**config.mk**
```make
export PLATFORM = ihp-sg13g2
export DESIGN_NAME = song_sequencer
export DESIGN_NICKNAME = d
export VERILOG_FILES = /design/src/rtl/song_sequencer_pkg.sv /design/src/rtl/song_sequencer_rom.sv /design/src/rtl/song_sequencer.sv
export SDC_FILE = /design/constraint.sdc
export NUM_CORES = 1
export LEC_CHECK = 0
export BUFFER_PORTS_ARGS = -buffer_cell sg13g2_buf_2
export CAP_MARGIN = 40
export CORE_ASPECT_RATIO = 0.7
export CORE_UTILIZATION = 45
export CTS_CLUSTER_DIAMETER = 200
export DETAILED_ROUTE_END_ITERATION = 12
export PLACE_DENSITY_LB_ADDON = 0.15
export SKIP_LAST_GASP = 1
export SLEW_MARGIN = 20
export SYNTH_ARGS = -nofsm -noshare
export SYNTH_HDL_FRONTEND = slang
export SYNTH_HIERARCHICAL = 1
export SYNTH_SLANG_ARGS = --single-unit
```
**constraint.sdc**
```tcl
create_clock -name clk -period 2.6 [get_ports clk]
set_clock_uncertainty 0.1 [all_clocks]
set_input_delay 0.39 -clock clk [delete_from_list [all_inputs] [get_ports clk]]
set_output_delay 0.39 -clock clk [all_outputs]
set_load 0.005 [all_outputs]
```
**src/rtl/song_sequencer_pkg.sv**
```systemverilog
// Shared definitions for the song sequencer: FSM state codes, ROM entry
// layout, octave codes and note constants.
package song_sequencer_pkg;

    // FSM state codes
    localparam int unsigned ST_W = 3;
    localparam logic [ST_W-1:0] ST_IDLE  = 3'd0;
    localparam logic [ST_W-1:0] ST_FETCH = 3'd1;
    localparam logic [ST_W-1:0] ST_SOUND = 3'd2;
    localparam logic [ST_W-1:0] ST_GAP   = 3'd3;
    localparam logic [ST_W-1:0] ST_HOLD  = 3'd4;

    // ROM entry layout: {note[3:0], octave[1:0], beats[3:0]}
    localparam int unsigned ENTRY_W   = 10;
    localparam int unsigned NOTE_W    = 4;
    localparam int unsigned OCT_W     = 2;
    localparam int unsigned BEATS_W   = 4;
    localparam int unsigned NOTE_LSB  = 6;
    localparam int unsigned OCT_LSB   = 4;
    localparam int unsigned BEATS_LSB = 0;

    // ROM address: {song[1:0], index[4:0]}
    localparam int unsigned SONG_W = 2;
    localparam int unsigned IDX_W  = 5;
    localparam int unsigned ADDR_W = SONG_W + IDX_W;

    // Octave codes
    localparam logic [OCT_W-1:0] OCT_NORMAL     = 2'b00;
    localparam logic [OCT_W-1:0] OCT_UP         = 2'b01;
    localparam logic [OCT_W-1:0] OCT_DOWN       = 2'b10;
    localparam logic [OCT_W-1:0] OCT_NORMAL_ALT = 2'b11;

    // Note constants
    localparam logic [NOTE_W-1:0] NOTE_SIL = 4'd0;
    localparam logic [NOTE_W-1:0] NOTE_DO  = 4'd1;
    localparam logic [NOTE_W-1:0] NOTE_RE  = 4'd2;
    localparam logic [NOTE_W-1:0] NOTE_MI  = 4'd3;
    localparam logic [NOTE_W-1:0] NOTE_FA  = 4'd4;
    localparam logic [NOTE_W-1:0] NOTE_SOL = 4'd5;
    localparam logic [NOTE_W-1:0] NOTE_LA  = 4'd6;
    localparam logic [NOTE_W-1:0] NOTE_SI  = 4'd7;

    // Pack one ROM entry
    function automatic logic [ENTRY_W-1:0] make_entry(
        input logic [NOTE_W-1:0]  note,
        input logic [OCT_W-1:0]   oct,
        input logic [BEATS_W-1:0] beats
    );
        return {note, oct, beats};
    endfunction

endpackage

```
**src/rtl/song_sequencer_rom.sv**
```systemverilog
// song_rom: synchronous song ROM, 4 songs x 32 entries x 10 bits.
// Ports: clk; addr = {song, index}; rd_data valid one cycle after addr.
module song_rom
    import song_sequencer_pkg::*;
(
    input  logic               clk,
    input  logic [ADDR_W-1:0]  addr,
    output logic [ENTRY_W-1:0] rd_data
);

    logic [ENTRY_W-1:0] data_d;
    logic [ENTRY_W-1:0] data_q;

    // Song table; entries left at zero have beats = 0 and end the song
    always_comb begin
        data_d = '0;
        case (addr[ADDR_W-1:IDX_W])
            2'd0: begin
                if (addr[IDX_W-1:0] == 5'd0) data_d = make_entry(NOTE_DO, OCT_NORMAL, 4'd2);
            end
            2'd1: begin
                // All 32 entries play: note cycles do..si, octave cycles all codes
                data_d = make_entry(4'(addr[IDX_W-1:0] % 5'd7) + NOTE_DO,
                                    addr[OCT_W-1:0], 4'd1);
            end
            2'd2: begin
                case (addr[IDX_W-1:0])
                    5'd0:    data_d = make_entry(NOTE_MI,  OCT_UP,         4'd1);
                    5'd1:    data_d = make_entry(NOTE_SOL, OCT_DOWN,       4'd3);
                    5'd2:    data_d = make_entry(NOTE_SI,  OCT_NORMAL_ALT, 4'd2);
                    default: data_d = '0;
                endcase
            end
            default: begin
                case (addr[IDX_W-1:0])
                    5'd0:    data_d = make_entry(NOTE_RE, OCT_NORMAL, 4'd15);
                    5'd1:    data_d = make_entry(NOTE_LA, OCT_UP,     4'd1);
                    5'd2:    data_d = make_entry(NOTE_FA, OCT_DOWN,   4'd1);
                    default: data_d = '0;
                endcase
            end
        endcase
    end

    always_ff @(posedge clk) begin
        data_q <= data_d;
    end

    assign rd_data = data_q;

endmodule

```
**src/rtl/song_sequencer.sv**
```systemverilog
// song_sequencer: plays ROM songs to the buzzer, yielding to live keyboard
// notes (HOLD) and to stop requests.
// Ports: clk, reset (sync, active-high); play_btn/stop_btn level buttons;
// song_sel sampled at start; live_note/live_octave_* keyboard path;
// note_out/octave_* to buzzer; playing = not IDLE; progress = entry index.
module song_sequencer
    import song_sequencer_pkg::*;
#(
    parameter int unsigned BEAT_CYCLES = 25_000_000,
    parameter int unsigned GAP_CYCLES  = 2_500_000,
    parameter int unsigned SONG_LEN    = 32
) (
    input  logic        clk,
    input  logic        reset,
    input  logic        play_btn,
    input  logic        stop_btn,
    input  logic [1:0]  song_sel,
    input  logic [3:0]  live_note,
    input  logic        live_octave_up,
    input  logic        live_octave_down,
    output logic [3:0]  note_out,
    output logic        octave_up,
    output logic        octave_down,
    output logic        playing,
    output logic [4:0]  progress
);

    localparam int unsigned CNT_W = 32;
    localparam logic [CNT_W-1:0] GAP_LAST = CNT_W'(GAP_CYCLES - 1);
    localparam logic [IDX_W-1:0] IDX_LAST = IDX_W'(SONG_LEN - 1);

    logic [ST_W-1:0]   state_q, state_d;
    logic [ST_W-1:0]   ret_state_q, ret_state_d;
    logic [IDX_W-1:0]  index_q, index_d;
    logic [CNT_W-1:0]  counter_q, counter_d;
    logic [SONG_W-1:0] song_q, song_d;
    logic              play_q, stop_q;

    logic              play_edge, stop_edge, live_active;
    logic [ENTRY_W-1:0] rom_data;
    logic [NOTE_W-1:0]  rom_note;
    logic [OCT_W-1:0]   rom_oct;
    logic [BEATS_W-1:0] rom_beats;
    logic [CNT_W-1:0]   sound_len;

    assign play_edge   = play_btn & ~play_q;
    assign stop_edge   = stop_btn & ~stop_q;
    assign live_active = (live_note != NOTE_SIL);

    // Addressed with next-state values so the entry is ready in FETCH
    song_rom u_rom (
        .clk     (clk),
        .addr    ({song_d, index_d}),
        .rd_data (rom_data)
    );

    assign rom_note  = rom_data[NOTE_LSB +: NOTE_W];
    assign rom_oct   = rom_data[OCT_LSB +: OCT_W];
    assign rom_beats = rom_data[BEATS_LSB +: BEATS_W];
    assign sound_len = CNT_W'(rom_beats) * CNT_W'(BEAT_CYCLES);

    // Next-state logic
    always_comb begin
        state_d     = state_q;
        ret_state_d = ret_state_q;
        index_d     = index_q;
        counter_d   = counter_q;
        song_d      = song_q;
        if (stop_edge) begin
            state_d   = ST_IDLE;
            index_d   = '0;
            counter_d = '0;
        end else begin
            case (state_q)
                ST_IDLE: begin
                    if (play_edge) begin
                        song_d    = song_sel;
                        index_d   = '0;
                        counter_d = '0;
                        state_d   = ST_FETCH;
                    end
                end
                ST_FETCH: begin
                    counter_d = '0;
                    state_d   = (rom_beats == '0) ? ST_IDLE : ST_SOUND;
                end
                ST_SOUND: begin
                    if (live_active) begin
                        ret_state_d = ST_SOUND;
                        state_d     = ST_HOLD;
                    end else if (counter_q == sound_len - CNT_W'(1)) begin
                        counter_d = '0;
                        state_d   = ST_GAP;
                    end else begin
                        counter_d = counter_q + CNT_W'(1);
                    end
                end
                ST_GAP: begin
                    if (live_active) begin
                        ret_state_d = ST_GAP;
                        state_d     = ST_HOLD;
                    end else if (counter_q == GAP_LAST) begin
                        counter_d = '0;
                        if (index_q == IDX_LAST) begin
                            state_d = ST_IDLE;
                        end else begin
                            index_d = index_q + IDX_W'(1);
                            state_d = ST_FETCH;
                        end
                    end else begin
                        counter_d = counter_q + CNT_W'(1);
                    end
                end
                ST_HOLD: begin
                    if (!live_active) state_d = ret_state_q;
                end
                default: state_d = ST_IDLE;
            endcase
        end
    end

    always_ff @(posedge clk) begin
        if (reset) begin
            state_q     <= ST_IDLE;
            ret_state_q <= ST_IDLE;
            index_q     <= '0;
            counter_q   <= '0;
            song_q      <= '0;
            play_q      <= 1'b0;
            stop_q      <= 1'b0;
        end else begin
            state_q     <= state_d;
            ret_state_q <= ret_state_d;
            index_q     <= index_d;
            counter_q   <= counter_d;
            song_q      <= song_d;
            play_q      <= play_btn;
            stop_q      <= stop_btn;
        end
    end

    // Buzzer mux. A live key pressed during SOUND/GAP wins on the very cycle
    // it appears, so the keyboard note is heard for exactly as long as held.
    always_comb begin
        note_out    = NOTE_SIL;
        octave_up   = 1'b0;
        octave_down = 1'b0;
        if ((state_q == ST_IDLE) || (state_q == ST_HOLD) ||
            (((state_q == ST_SOUND) || (state_q == ST_GAP)) && live_active)) begin
            note_out    = live_note;
            octave_up   = live_octave_up;
            octave_down = live_octave_down;
        end else if (state_q == ST_SOUND) begin
            note_out    = rom_note;
            octave_up   = (rom_oct == OCT_UP);
            octave_down = (rom_oct == OCT_DOWN);
        end
    end

    assign playing  = (state_q != ST_IDLE);
    assign progress = index_q;

endmodule

```
Word level (Yosys, flattened, before mapping) --
Cells that the tools add are included.
Storage, ports and cells: register bits after elaboration 57, input port bits 12, word-level logic and storage cells 93
Operators by class: add/sub/neg operators 4, multipliers 1, divide/modulo/power cells 1, eq/ne operators 21, multiplexer cells 37, bitwise operators 5, reductions and logical operators 16
Operator list (number):
- 2-to-1 mux 32 bit | 5
- case mux 32 bit (4 select lines) | 1
- case mux 9 bit (3 select lines) | 2
- adder 32 x 1 -> 32 bit, second input constant | 1
- equality test 32 x 22 -> 1 bit, second input constant | 1
- equality test 32 bit | 1
- case mux 10 bit (3 select lines) | 1
- subtractor 29 x 1 -> 30 bit, second input constant | 1
- 2-to-1 mux 5 bit | 5
- 2-to-1 mux 3 bit | 8
- multiplier 4 x 19 -> 23 bit, second input constant | 1
- case mux 3 bit (5 select lines) | 1
- inequality test 2 bit, second input constant | 6
- AND reduction 4 bit | 3
- case mux 5 bit (2 select lines) | 1
- 2-to-1 mux 2 bit | 4
- 2-to-1 mux 4 bit | 2
- nonzero test 4 bit | 2
- 2-to-1 mux 7 bit | 1
- equality test 3 x 2 -> 1 bit, second input constant | 2
- inequality test 3 bit, second input constant | 2
- case mux 3 bit (2 select lines) | 1
- adder 5 x 1 -> 5 bit, second input constant | 1
- equality test 5 x 1 -> 1 bit, second input constant | 1
- other kinds (20) | 31

Longest topological paths before layout --
Gate-level depths: netlist of run 1.
depth after elaboration 9, mapped depth 15, mapped depth without buffers 12

Hierarchy --
The synthesis of run 1 kept the hierarchy.
By module, submodules not included:
- song_sequencer | instances 1, cells an instance 505, area each 6750.8 µm², seq. area each 2253.5 µm²
- song_rom | instances 1, cells an instance 73, area each 1084.9 µm², seq. area each 391.9 µm²

Worst setup path before layout of run 1 --
Ideal clock, no wire load.
path kind reg-to-reg, start point register counter_q[0], end point register u_rom.data_q[6], in the netlist u_rom/rd_data[6], setup time 0.117 ns, data arrival time 1.922 ns, slack 0.461 ns, stages on the path, launching flop included 15, buffers on the path 2, period minus slack after synthesis 2.139 ns, cell sequence dfrbpq_1 -> buf_8 -> and4_1 -> buf_8 -> nand3b_1 -> nor4_2 -> nand2_1 -> nor2_1 -> and3_1 -> mux2_1 -> nor2_1 -> and2_2 -> nor2_1 -> a221oi_1 -> a21o_1
Between the ends: word-level cells in the longest chain between the ends 8
Ends and longest elaborated chain:
- start: declaration | RTL line song_sequencer.sv:35 | logic [CNT_W-1:0] counter_q, counter_d;
- start signal: assignment | RTL line song_sequencer.sv:135 | counter_q <= counter_d;
- equality test 32 x 22 -> 1 bit (*) | RTL line song_sequencer.sv:102 | end else if (counter_q == GAP_LAST) begin
- 2-to-1 mux 5 bit (*) | RTL line song_sequencer.sv:102
- 2-to-1 mux 5 bit (*) | RTL line song_sequencer.sv:99 | if (live_active) begin
- case mux 5 bit (2 select lines) (*) | RTL line song_sequencer.sv:74 | case (state_q)
- 2-to-1 mux 5 bit (*) | RTL line song_sequencer.sv:69 | if (stop_edge) begin
- via index_d[3] | RTL line song_sequencer.sv:34 | logic [IDX_W-1:0] index_q, index_d;
- modulo 5 x 3 -> 5 bit (tied with other cells) | RTL line song_sequencer_rom.sv:23 | data_d = make_entry(4'(addr[IDX_W-1:0] % 5'd7) + NOTE_DO,
- adder 4 x 1 -> 4 bit (tied with other cells) | RTL line song_sequencer_rom.sv:23
- case mux 10 bit (3 select lines) (*) | RTL line song_sequencer_rom.sv:17 | case (addr[ADDR_W-1:IDX_W])
- end signal: assignment | RTL line song_sequencer_rom.sv:46 | data_q <= data_d;
- end: declaration | RTL line song_sequencer_rom.sv:12 | logic [ENTRY_W-1:0] data_q;
Mark *: on every way through the listed nets, which the timed path passes. The rest lies on a longest branch. A chain may end at the register's enable or synchronous reset.

Worst setup path after layout of run 1 --
Ends and elaborated chain as after synthesis.

==> results of run 1 <==
## where the power goes
part           internal [mW]  switching (mW)
registers               1.16          0.0225
clock network          0.257           0.210
logic                  0.132           0.221
total                   1.55           0.453
## sequential cells by signal, summed over array words and instances, names as in the netlist
name	cells
counter_q	32
u_rom/rd_data	8
progress	5
state_q	3
ret_state_q	2
song_q	2
play_q	1
stop_q	1
## per-layer routing
| metal | routed length, um | vias to the layer above | GRT usage, % |
|---|---|---|---|
| Metal1 | - | 2158 | - |
| Metal5 | 24 | - | 0 |
| Metal3 | 8103 | 108 | 14.51 |
| Metal4 | 468 | 4 | 0 |
| Metal2 | 7698 | 1882 | 17.17 |
## through the flow
step           area [sq um]  hold WS, ns  instances
2_1_floorplan          8214       0.1834        630
3_3_place_gp           8109       0.1986        647
3_5_place_dp           8109       0.2024        647
4_1_cts                8332       0.2121        658
5_1_grt                8332       0.2294        658
6_report               8332       0.2068        658
## layout by cell type (no fill, tap or decap), drive strengths merged, types with 4 or more instances in the layout
master / synthesis / final
buf: 60 / 86
nor2: 59 / 59
dfrbpq: 54 / 54
tiehi: 2 / 54
nand2: 51 / 51
o21ai: 42 / 42
a21oi: 38 / 38
nand3: 27 / 27
inv: 25 / 27
nor3: 27 / 27
nand4: 23 / 23
and2: 20 / 20
a22oi: 18 / 18
nor2b: 17 / 17
nor4: 16 / 16
nand2b: 14 / 14
nand3b: 13 / 13
a221oi: 12 / 12
xnor2: 12 / 12
or2: 10 / 10
mux2: 8 / 8
and4: 6 / 6
and3: 6 / 6
xor2: 6 / 6
or4: 4 / 4
a21o: 4 / 4
## final timing paths
kind | depth (start not counted) | endpoint | slack (ns) | from
min | 2 | ret_state_q[1] | 0.21 | ret_state_q[1]
min reg2reg | 2 | ret_state_q[1] | 0.21 | ret_state_q[1]
max reg2reg | 12 | u_rom/rd_data[6] | 0.19 | counter_q[0]
max | 12 | u_rom/rd_data[6] | 0.19 | counter_q[0]
## logic make-up after synthesis
family	count (synthesis)
and+or+nand+nor	296
AOI/OAI and AO/OA	114
buffers and inverters	85
DFF	54
xor gates and xnor gates	18
muxes	8
other	3
## final cells by class
class / instances / area [sq um] / area share (%)
Multi-Input combinational cell: 436 / 4316 / 51.81
Sequential cell: 54 / 2645 / 31.75
Timing Repair Buffer: 77 / 609.6 / 7.317
Tie cell: 55 / 399.2 / 4.791
Clock buffer: 9 / 212.3 / 2.548
Inverter: 25 / 137.9 / 1.655
Clock inverter: 2 / 10.89 / 0.1307
## critical path, delay by kind of cell, from the launching register on
| kind | cells | cell delay, ns |
|---|---|---|
| flip-flops | 1 | 0.24 |
| AND/OR/NAND/NOR | 9 | 1.48 |
| multiplexers | 1 | 0.18 |
| AO/OA/AOI/OAI | 2 | 0.28 |
==> flow_summary.yaml, run 1 <==
synth:
  synthSimpleGateAreaFrac_pct: 35.17
  ys_types: 40
  synthTopCellsByCount: "nor2_1 (57), dfrbpq_1 (54), nand2_1 (51), o21ai_1 (42), a21oi_1 (37)"
  ys.flop_type: "dfrbpq_1"
  synth_comb_area_leader: "simple AND/OR/NAND/NOR gates"
  synth.most_common_cell: "nor2_1"
  synth.area.top_cells: "dfrbpq_1 (34%), nor2_1 (5.3%), o21ai_1 (4.9%)"
  synth-xor-area-share_pct: 3.334
  ys_seq_area_share_pct: 33.76
  synth-compound-area-share_pct: 14.72
  synth_mux_area_share_pct: 1.852
  synth_top_area_cell: "dfrbpq_1"
  ys_ff_latch: 54
  ys_warn_count: 4
  avgSynthCellArea_sq_um: 13.56
  netlist_area_sq_um: 7836
  synth_top_area_share_pct: 33.76
  netlist_instances: 578
timing:
  fanout_violations: 0
  worst_slack_ns: 0.1899
  fin_crit_sh_pct: 92.70
  finalHoldViolCount: 0
  rsz0062_at_grt: "false"
  setup_viol: 0
  relSlewSlack_pct: 83.43
  setup_tns_ns: 0
  max_freq_ghz: 0.4149
  worst-slew-pin-transition_ns: 0.4154
  period_needed_ns: 2.410
  finalMaxSlewViolations: 0
pwr:
  peakVddDrop_uv: 9609
  total_power_mw: 1.999
  power_density_nw_per_um2: 239.9
  p_leak_nw: 541.1
detailed_routing:
  drc_errors: 0
  avgViaCountPerCell: 6.310
  routed_wl_um: 16290
  dr_total_vias: 4152
  drt_iter0_drc: 203
  first_pass_iters: 4
  wl_per_cell_um: 24.76
  ant_nets: 0
worst_setup_path:
  end_kind: "flip-flop"
  critical-path-max-stage-delay_ns: 0.25
  crit_fanout: 7
  crit_path_start_kind: "flip-flop"
  worstPathCellList: "and4_1, nand3b_1, nor4_2, nand2_1, nor2_1, and3_1, mux2_1, nor2_1, and2_2, nor2_1, a221oi_1, a21o_1"
  critPathKind: "reg -> reg"
  cp_data_arrival_time_ns: 2.37
  slowest_stage: "and4_1"
  cpMostUsedCell: "nor2_1"
  required_ns: 2.56
status:
  status: "completed"
clock_tree:
  cts_setup_buffers: 0
  insertion_delay_ns: 0.18
  max-clock-path-buffers: 2
  htree_num_levels: 3
  postCtsHoldBufs: 0
  cts_tree: "built"
  clkSlewWorstSetupHoldPaths_ns: 0.03
  cts.repair.resized: 0
  numCtsBuffers: 9
  root_buffer: "buf_8"
  clock_sinks: 54
die:
  dieArea_sq_um: 28020
  well_tap_count: 0
  ioPinCount: 24
  start_util_pct: 47.03
  die_w_um: 192.7
  die_y_um: 145.4
  row_count: 28
  core-area_sq_um: 16660
global_routing:
  grt_pass1_wl_um: 25860
  grt_pass1_vias: 4150
  grtUsageTotal_pct: 7.882
  grt_overflow: 0
  grt_max_degree: 9
  antenna_found_initial: 0
finish:
  n_antenna_cell: 0
  drive_gt1_share_pct: 7.143
  utilization_pct: 50.00
  fillerInstances: 1035
  syn_to_final_growth_pct: 6.321
  final_nets: 670
place:
  place_congestion: 0.4843
  dp_slack_ns: 0.2370
  numPortBuffers: 23
  hpwl_um: 12960
min_path:
  hp-class: "reg -> reg"
flow_run:
  maxCapViolCount: 0
Power figures use the tool's default switching activity.
==> run 2: changes to the inputs <==
--- a/config.mk
+++ b/config.mk
@@ -7,6 +7,8 @@
 export LEC_CHECK = 0
 export BUFFER_PORTS_ARGS = -buffer_cell sg13g2_buf_2
 export CAP_MARGIN = 40
+export CELL_PAD_IN_SITES_DETAIL_PLACEMENT = 0
+export CELL_PAD_IN_SITES_GLOBAL_PLACEMENT = 1
 export CORE_ASPECT_RATIO = 0.7
 export CORE_UTILIZATION = 45
 export CTS_CLUSTER_DIAMETER = 200
==> constraint.sdc (replaced) <==
create_clock -name clk -period 2.3 [get_ports clk]
set_clock_uncertainty 0.1 [all_clocks]
set_input_delay 0.345 -clock clk [delete_from_list [all_inputs] [get_ports clk]]
set_output_delay 0.345 -clock clk [all_outputs]
set_load 0.005 [all_outputs]
==> flow_summary.yaml, run 2 (synthesized netlist as in run 1, its figures left out) <==
status:
  status: "completed"
place:
  place_congestion: 0.4962
  dp_slack_ns: 0.1186
  hpwl_um: 13860
  numPortBuffers: 23
pwr:
  power_density_nw_per_um2: 265.8
  p_leak_nw: 525.1
  total_power_mw: 2.283
  peakVddDrop_uv: 8520
finish:
  final_cell_mix: "buf_1 (73), nor2_1 (56), dfrbpq_1 (54), tiehi (54), nand2_1 (51)"
  drive_gt1_share_pct: 8.734
  n_antenna_cell: 0
  largest_register_ff_count: 32
  largest_register: "counter_q"
  mostFrequentLayoutCell: "buf_1"
  final_nets: 699
  syn_to_final_growth_pct: 9.609
global_routing:
  antenna_found_initial: 0
  grt_max_degree: 9
  grt_overflow: 0
  grt_pass1_vias: 4333
  grtUsageTotal_pct: 8.669
  grt_pass1_wl_um: 27900
worst_setup_path:
  crit_fanout: 5
  cpMostUsedCell: "nor2_1"
  critPathKind: "reg -> reg"
  end_kind: "flip-flop"
  worstPathCellList: "nor4_1, nand4_1, nor4_2, nand2_1, nor2_2, and3_1, mux2_1, nor2_1, and2_2, nor2_1, a221oi_1, a21o_1"
  cp_data_arrival_time_ns: 2.12
  slowest_stage: "nand4_1"
  critical-path-max-stage-delay_ns: 0.24
  crit_path_start_kind: "flip-flop"
  required_ns: 2.27
die:
  well_tap_count: 0
  row_count: 28
  core-area_sq_um: 16660
  dieArea_sq_um: 28020
  start_util_pct: 47.03
  die_y_um: 145.4
  die_w_um: 192.7
  ioPinCount: 24
timing:
  fin_crit_sh_pct: 93.62
  rsz0062_at_grt: "true"
  finalHoldViolCount: 0
  worst-slew-pin-transition_ns: 0.5010
  setup_viol: 0
  fin_hold_ws_ns: 0.2083
  finalMaxSlewViolations: 0
  max_freq_ghz: 0.4644
  relSlewSlack_pct: 80.02
  fanout_violations: 0
  worst_slack_ns: 0.1468
  period_needed_ns: 2.153
detailed_routing:
  routed_wl_um: 17540
  drt_iter0_drc: 313
  drc_errors: 0
  avgViaCountPerCell: 6.095
  ant_nets: 0
  wl_per_cell_um: 25.54
  dr_total_vias: 4187
  first_pass_iters: 4
clock_tree:
  insertion_delay_ns: 0.18
  max-clock-path-buffers: 2
  postCtsHoldBufs: 0
  clkSlewWorstSetupHoldPaths_ns: 0.03
  root_buffer: "buf_8"
  cts_tree: "built"
  numCtsBuffers: 9
  clock_sinks: 54
  htree_num_levels: 3
min_path:
  hp-class: "reg -> reg"
flow_run:
  maxCapViolCount: 0
run 2: changes by cell type in the layout (fill, tap and decap cells not counted), sizes merged:
cell / previous run / this run
buf: 86 / 115
run 2: final cells by class:
cell class / count / area, sq um
tie: 55 / 399.2
timing repair buffer: 106 / 849.1
multi-input combinational: 436 / 4333
clock buffer: 9 / 212.3
fill: 1032 / 8074
sequential: 54 / 2645
inverter: 25 / 139.7
clock inverter: 2 / 10.89
run 2: what timing repair did:
action,4_1_cts,5_1_grt
endpoints found under the hold margin,0,0
setup buffers,0,3
endpoints found under the setup margin,0,11
resized for setup,0,5
run 2: per-layer routing:
metal   wire, um  GRT usage [%]  vias to the layer above  part of all wire [%]
Metal2      7983          18.59                     1854                    46
Metal1         -              -                     2217                     -
Metal4       628         0.3590                        4                   3.6
Metal3      8888          15.90                      112                    51
Metal5        43              0                        -                  0.25
run 2: metrics by stage:
step / setup TNS [ns] / utilization [%] / instances / cell area, sq um
after floorplan: 0 / - / 630 / 8214
after global placement: 0 / 49.83 / 673 / 8303
after detailed placement: 0 / 49.83 / 673 / 8303
after CTS: 0 / 51.17 / 684 / 8526
after global routing: -0.02217 / 51.55 / 687 / 8589
final: 0 / 51.55 / 687 / 8589
run 2: worst max-delay path, delay by kind of cell (launching register included):
| family | cells | cell delay, ns |
|---|---|---|
| flops | 1 | 0.21 |
| simple gates | 9 | 1.30 |
| mux | 1 | 0.18 |
| compound gates | 2 | 0.27 |
run 2: final timing paths:
path	start	endpoint	slack, ns	cells after the start
min reg2reg	ret_state_q[1]	ret_state_q[1]	0.21	2
max reg2reg	counter_q[25]	u_rom/rd_data[6]	0.15	12
max	counter_q[25]	u_rom/rd_data[6]	0.15	12
min	ret_state_q[1]	ret_state_q[1]	0.21	2
run 2: where the power goes:
group	internal, mW	total, mW	switching [mW]
Combinational	0.156	0.418	0.262
Clock	0.291	0.537	0.245
Sequential	1.31	1.33	0.0216
Total	1.75	2.28	0.529
==> run 3: changes to the inputs <==
--- a/config.mk
+++ b/config.mk
@@ -10,7 +10,7 @@
 export CELL_PAD_IN_SITES_DETAIL_PLACEMENT = 0
 export CELL_PAD_IN_SITES_GLOBAL_PLACEMENT = 1
 export CORE_ASPECT_RATIO = 0.7
-export CORE_UTILIZATION = 45
+export CORE_UTILIZATION = 49
 export CTS_CLUSTER_DIAMETER = 200
 export DETAILED_ROUTE_END_ITERATION = 12
 export PLACE_DENSITY_LB_ADDON = 0.15
==> flow_summary.yaml, run 3 (synthesized netlist as in run 1, its figures left out) <==
pwr:
  total_power_mw: 2.253
  peakVddDrop_uv: 5511
  power_density_nw_per_um2: 263.7
  p_leak_nw: 453.9
timing:
  setup_tns_ns: 0
  fin_crit_sh_pct: 93.30
  worst_slack_ns: 0.1542
  setup_viol: 0
  max_freq_ghz: 0.4660
  worst-slew-pin-transition_ns: 0.3958
  finalHoldViolCount: 0
  fanout_violations: 0
  relSlewSlack_pct: 84.22
  rsz0062_at_grt: "false"
  finalMaxSlewViolations: 0
  period_needed_ns: 2.146
detailed_routing:
  drt_iter0_drc: 230
  drc_errors: 0
  dr_total_vias: 4190
  ant_nets: 0
  avgViaCountPerCell: 6.153
  first_pass_iters: 4
  wl_per_cell_um: 24.22
  routed_wl_um: 16490
clock_tree:
  root_buffer: "buf_8"
  numCtsBuffers: 9
  cts_tree: "built"
  insertion_delay_ns: 0.18
  htree_num_levels: 3
  clock_sinks: 54
  max-clock-path-buffers: 2
  postCtsHoldBufs: 0
  clkSlewWorstSetupHoldPaths_ns: 0.03
die:
  die_y_um: 140.8
  well_tap_count: 0
  row_count: 27
  die_w_um: 186.2
  core-area_sq_um: 15380
  ioPinCount: 24
  start_util_pct: 50.94
  dieArea_sq_um: 26210
place:
  numPortBuffers: 23
  place_area_sq_um: 8261
  place_congestion: 0.4785
  hpwl_um: 13130
  dp_cells: 667
  dp_slack_ns: 0.06183
status:
  status: "completed"
finish:
  drive_gt1_share_pct: 8.811
  final_nets: 693
  largest_register: "counter_q"
  syn_to_final_growth_pct: 9.007
  n_antenna_cell: 0
  largest_register_ff_count: 32
  fin_cells: 681
  mostFrequentLayoutCell: "buf_1"
  final_cell_mix: "buf_1 (69), nor2_1 (55), tiehi (54)"
  fin_area_sq_um: 8542
worst_setup_path:
  slowest_stage: "dfrbpq_1"
  critical-path-max-stage-delay_ns: 0.28
  end_kind: "flip-flop"
  critPathTopFamily: "buffers and inverters"
  critPathKind: "reg -> reg"
  crit_cells: 12
  crit_fanout: 8
  worstPathCellList: "buf_1, buf_1, inv_2, nor4_1, a21oi_1, a21oi_2, nand4_1, or3_1, buf_1, buf_1, nand3_1, a22oi_1"
  cpMostUsedCell: "buf_1"
  cp_data_arrival_time_ns: 2.10
  required_ns: 2.26
  r2r_cells: 12
  crit_path_start_kind: "flip-flop"
  crit_buf_inv: 5
global_routing:
  grt_pass1_vias: 4305
  antenna_found_initial: 0
  grt_max_degree: 9
  grt_pass1_wl_um: 26690
  grt_overflow: 0
  grtUsageTotal_pct: 8.762
flow_run:
  maxCapViolCount: 0
min_path:
  hp-class: "in -> reg"
  hold_depth: 2
run 3: changes by cell type in the layout (fill, tap and decap cells not counted), moves of 2 or more:
| cell | delta |
|---|---|
| buf_1 | -4 |
| buf_2 | -2 |
| dfrbpq_1 | -2 |
| dfrbpq_2 | +2 |
run 3: worst paths after layout:
check,endpoint,slack (ns),start
setup / recovery,counter_q[27],0.15,u_rom/rd_data[3]
hold / removal,song_q[0],0.20,reset
hold reg to reg,ret_state_q[1],0.21,ret_state_q[1]
setup reg to reg,counter_q[27],0.15,u_rom/rd_data[3]
run 3: report_power, final:
part | total, mW | internal, mW | switching [mW]
logic | 0.404 | 0.152 | 0.252
clock network | 0.523 | 0.291 | 0.231
registers | 1.33 | 1.31 | 0.0193
run 3: per-stage QoR:
stage / util (%) / hold WS [ns]
3_5_place_dp: 53.70 / 0.2069
5_1_grt: 55.53 / 0.1904
2_1_floorplan: - / 0.1834
6_report: 55.53 / 0.2025
3_3_place_gp: 53.70 / 0.2026
4_1_cts: 55.15 / 0.1953
run 3: worst reg2reg max path: stages (launching register included):
cell and delay, ns:
dfrbpq_1 0.28, buf_1 0.15, buf_1 0.19, inv_2 0.11
nor4_1 0.20, a21oi_1 0.08, a21oi_2 0.08, nand4_1 0.21
or3_1 0.21, buf_1 0.16, buf_1 0.13, nand3_1 0.05
a22oi_1 0.07
run 3: cell type report:
type	count	area (sq um)
fillers	918	6840
multi-input cells	436	4338
flip-flops and latches	54	2649
repair buffers	100	792.9
tie cells	55	399.2
clock buffers	9	212.3
inverters	25	139.7
clock inverters	2	10.89
run 3: per-layer routing:
metal / wire [um] / track usage [%] / up-vias
Metal3: 8267 / 16.08 / 72
Metal2: 7983 / 19.10 / 1914
Metal1: - / - / 2202
Metal5: 1 / 0 / -
Metal4: 240 / 0.1025 / 2
run 3: repair_timing:
item / 4_1_cts / 5_1_grt
setup buffers: 0 / 3
resized for setup: 0 / 10
endpoints found under the setup margin: 0 / 11
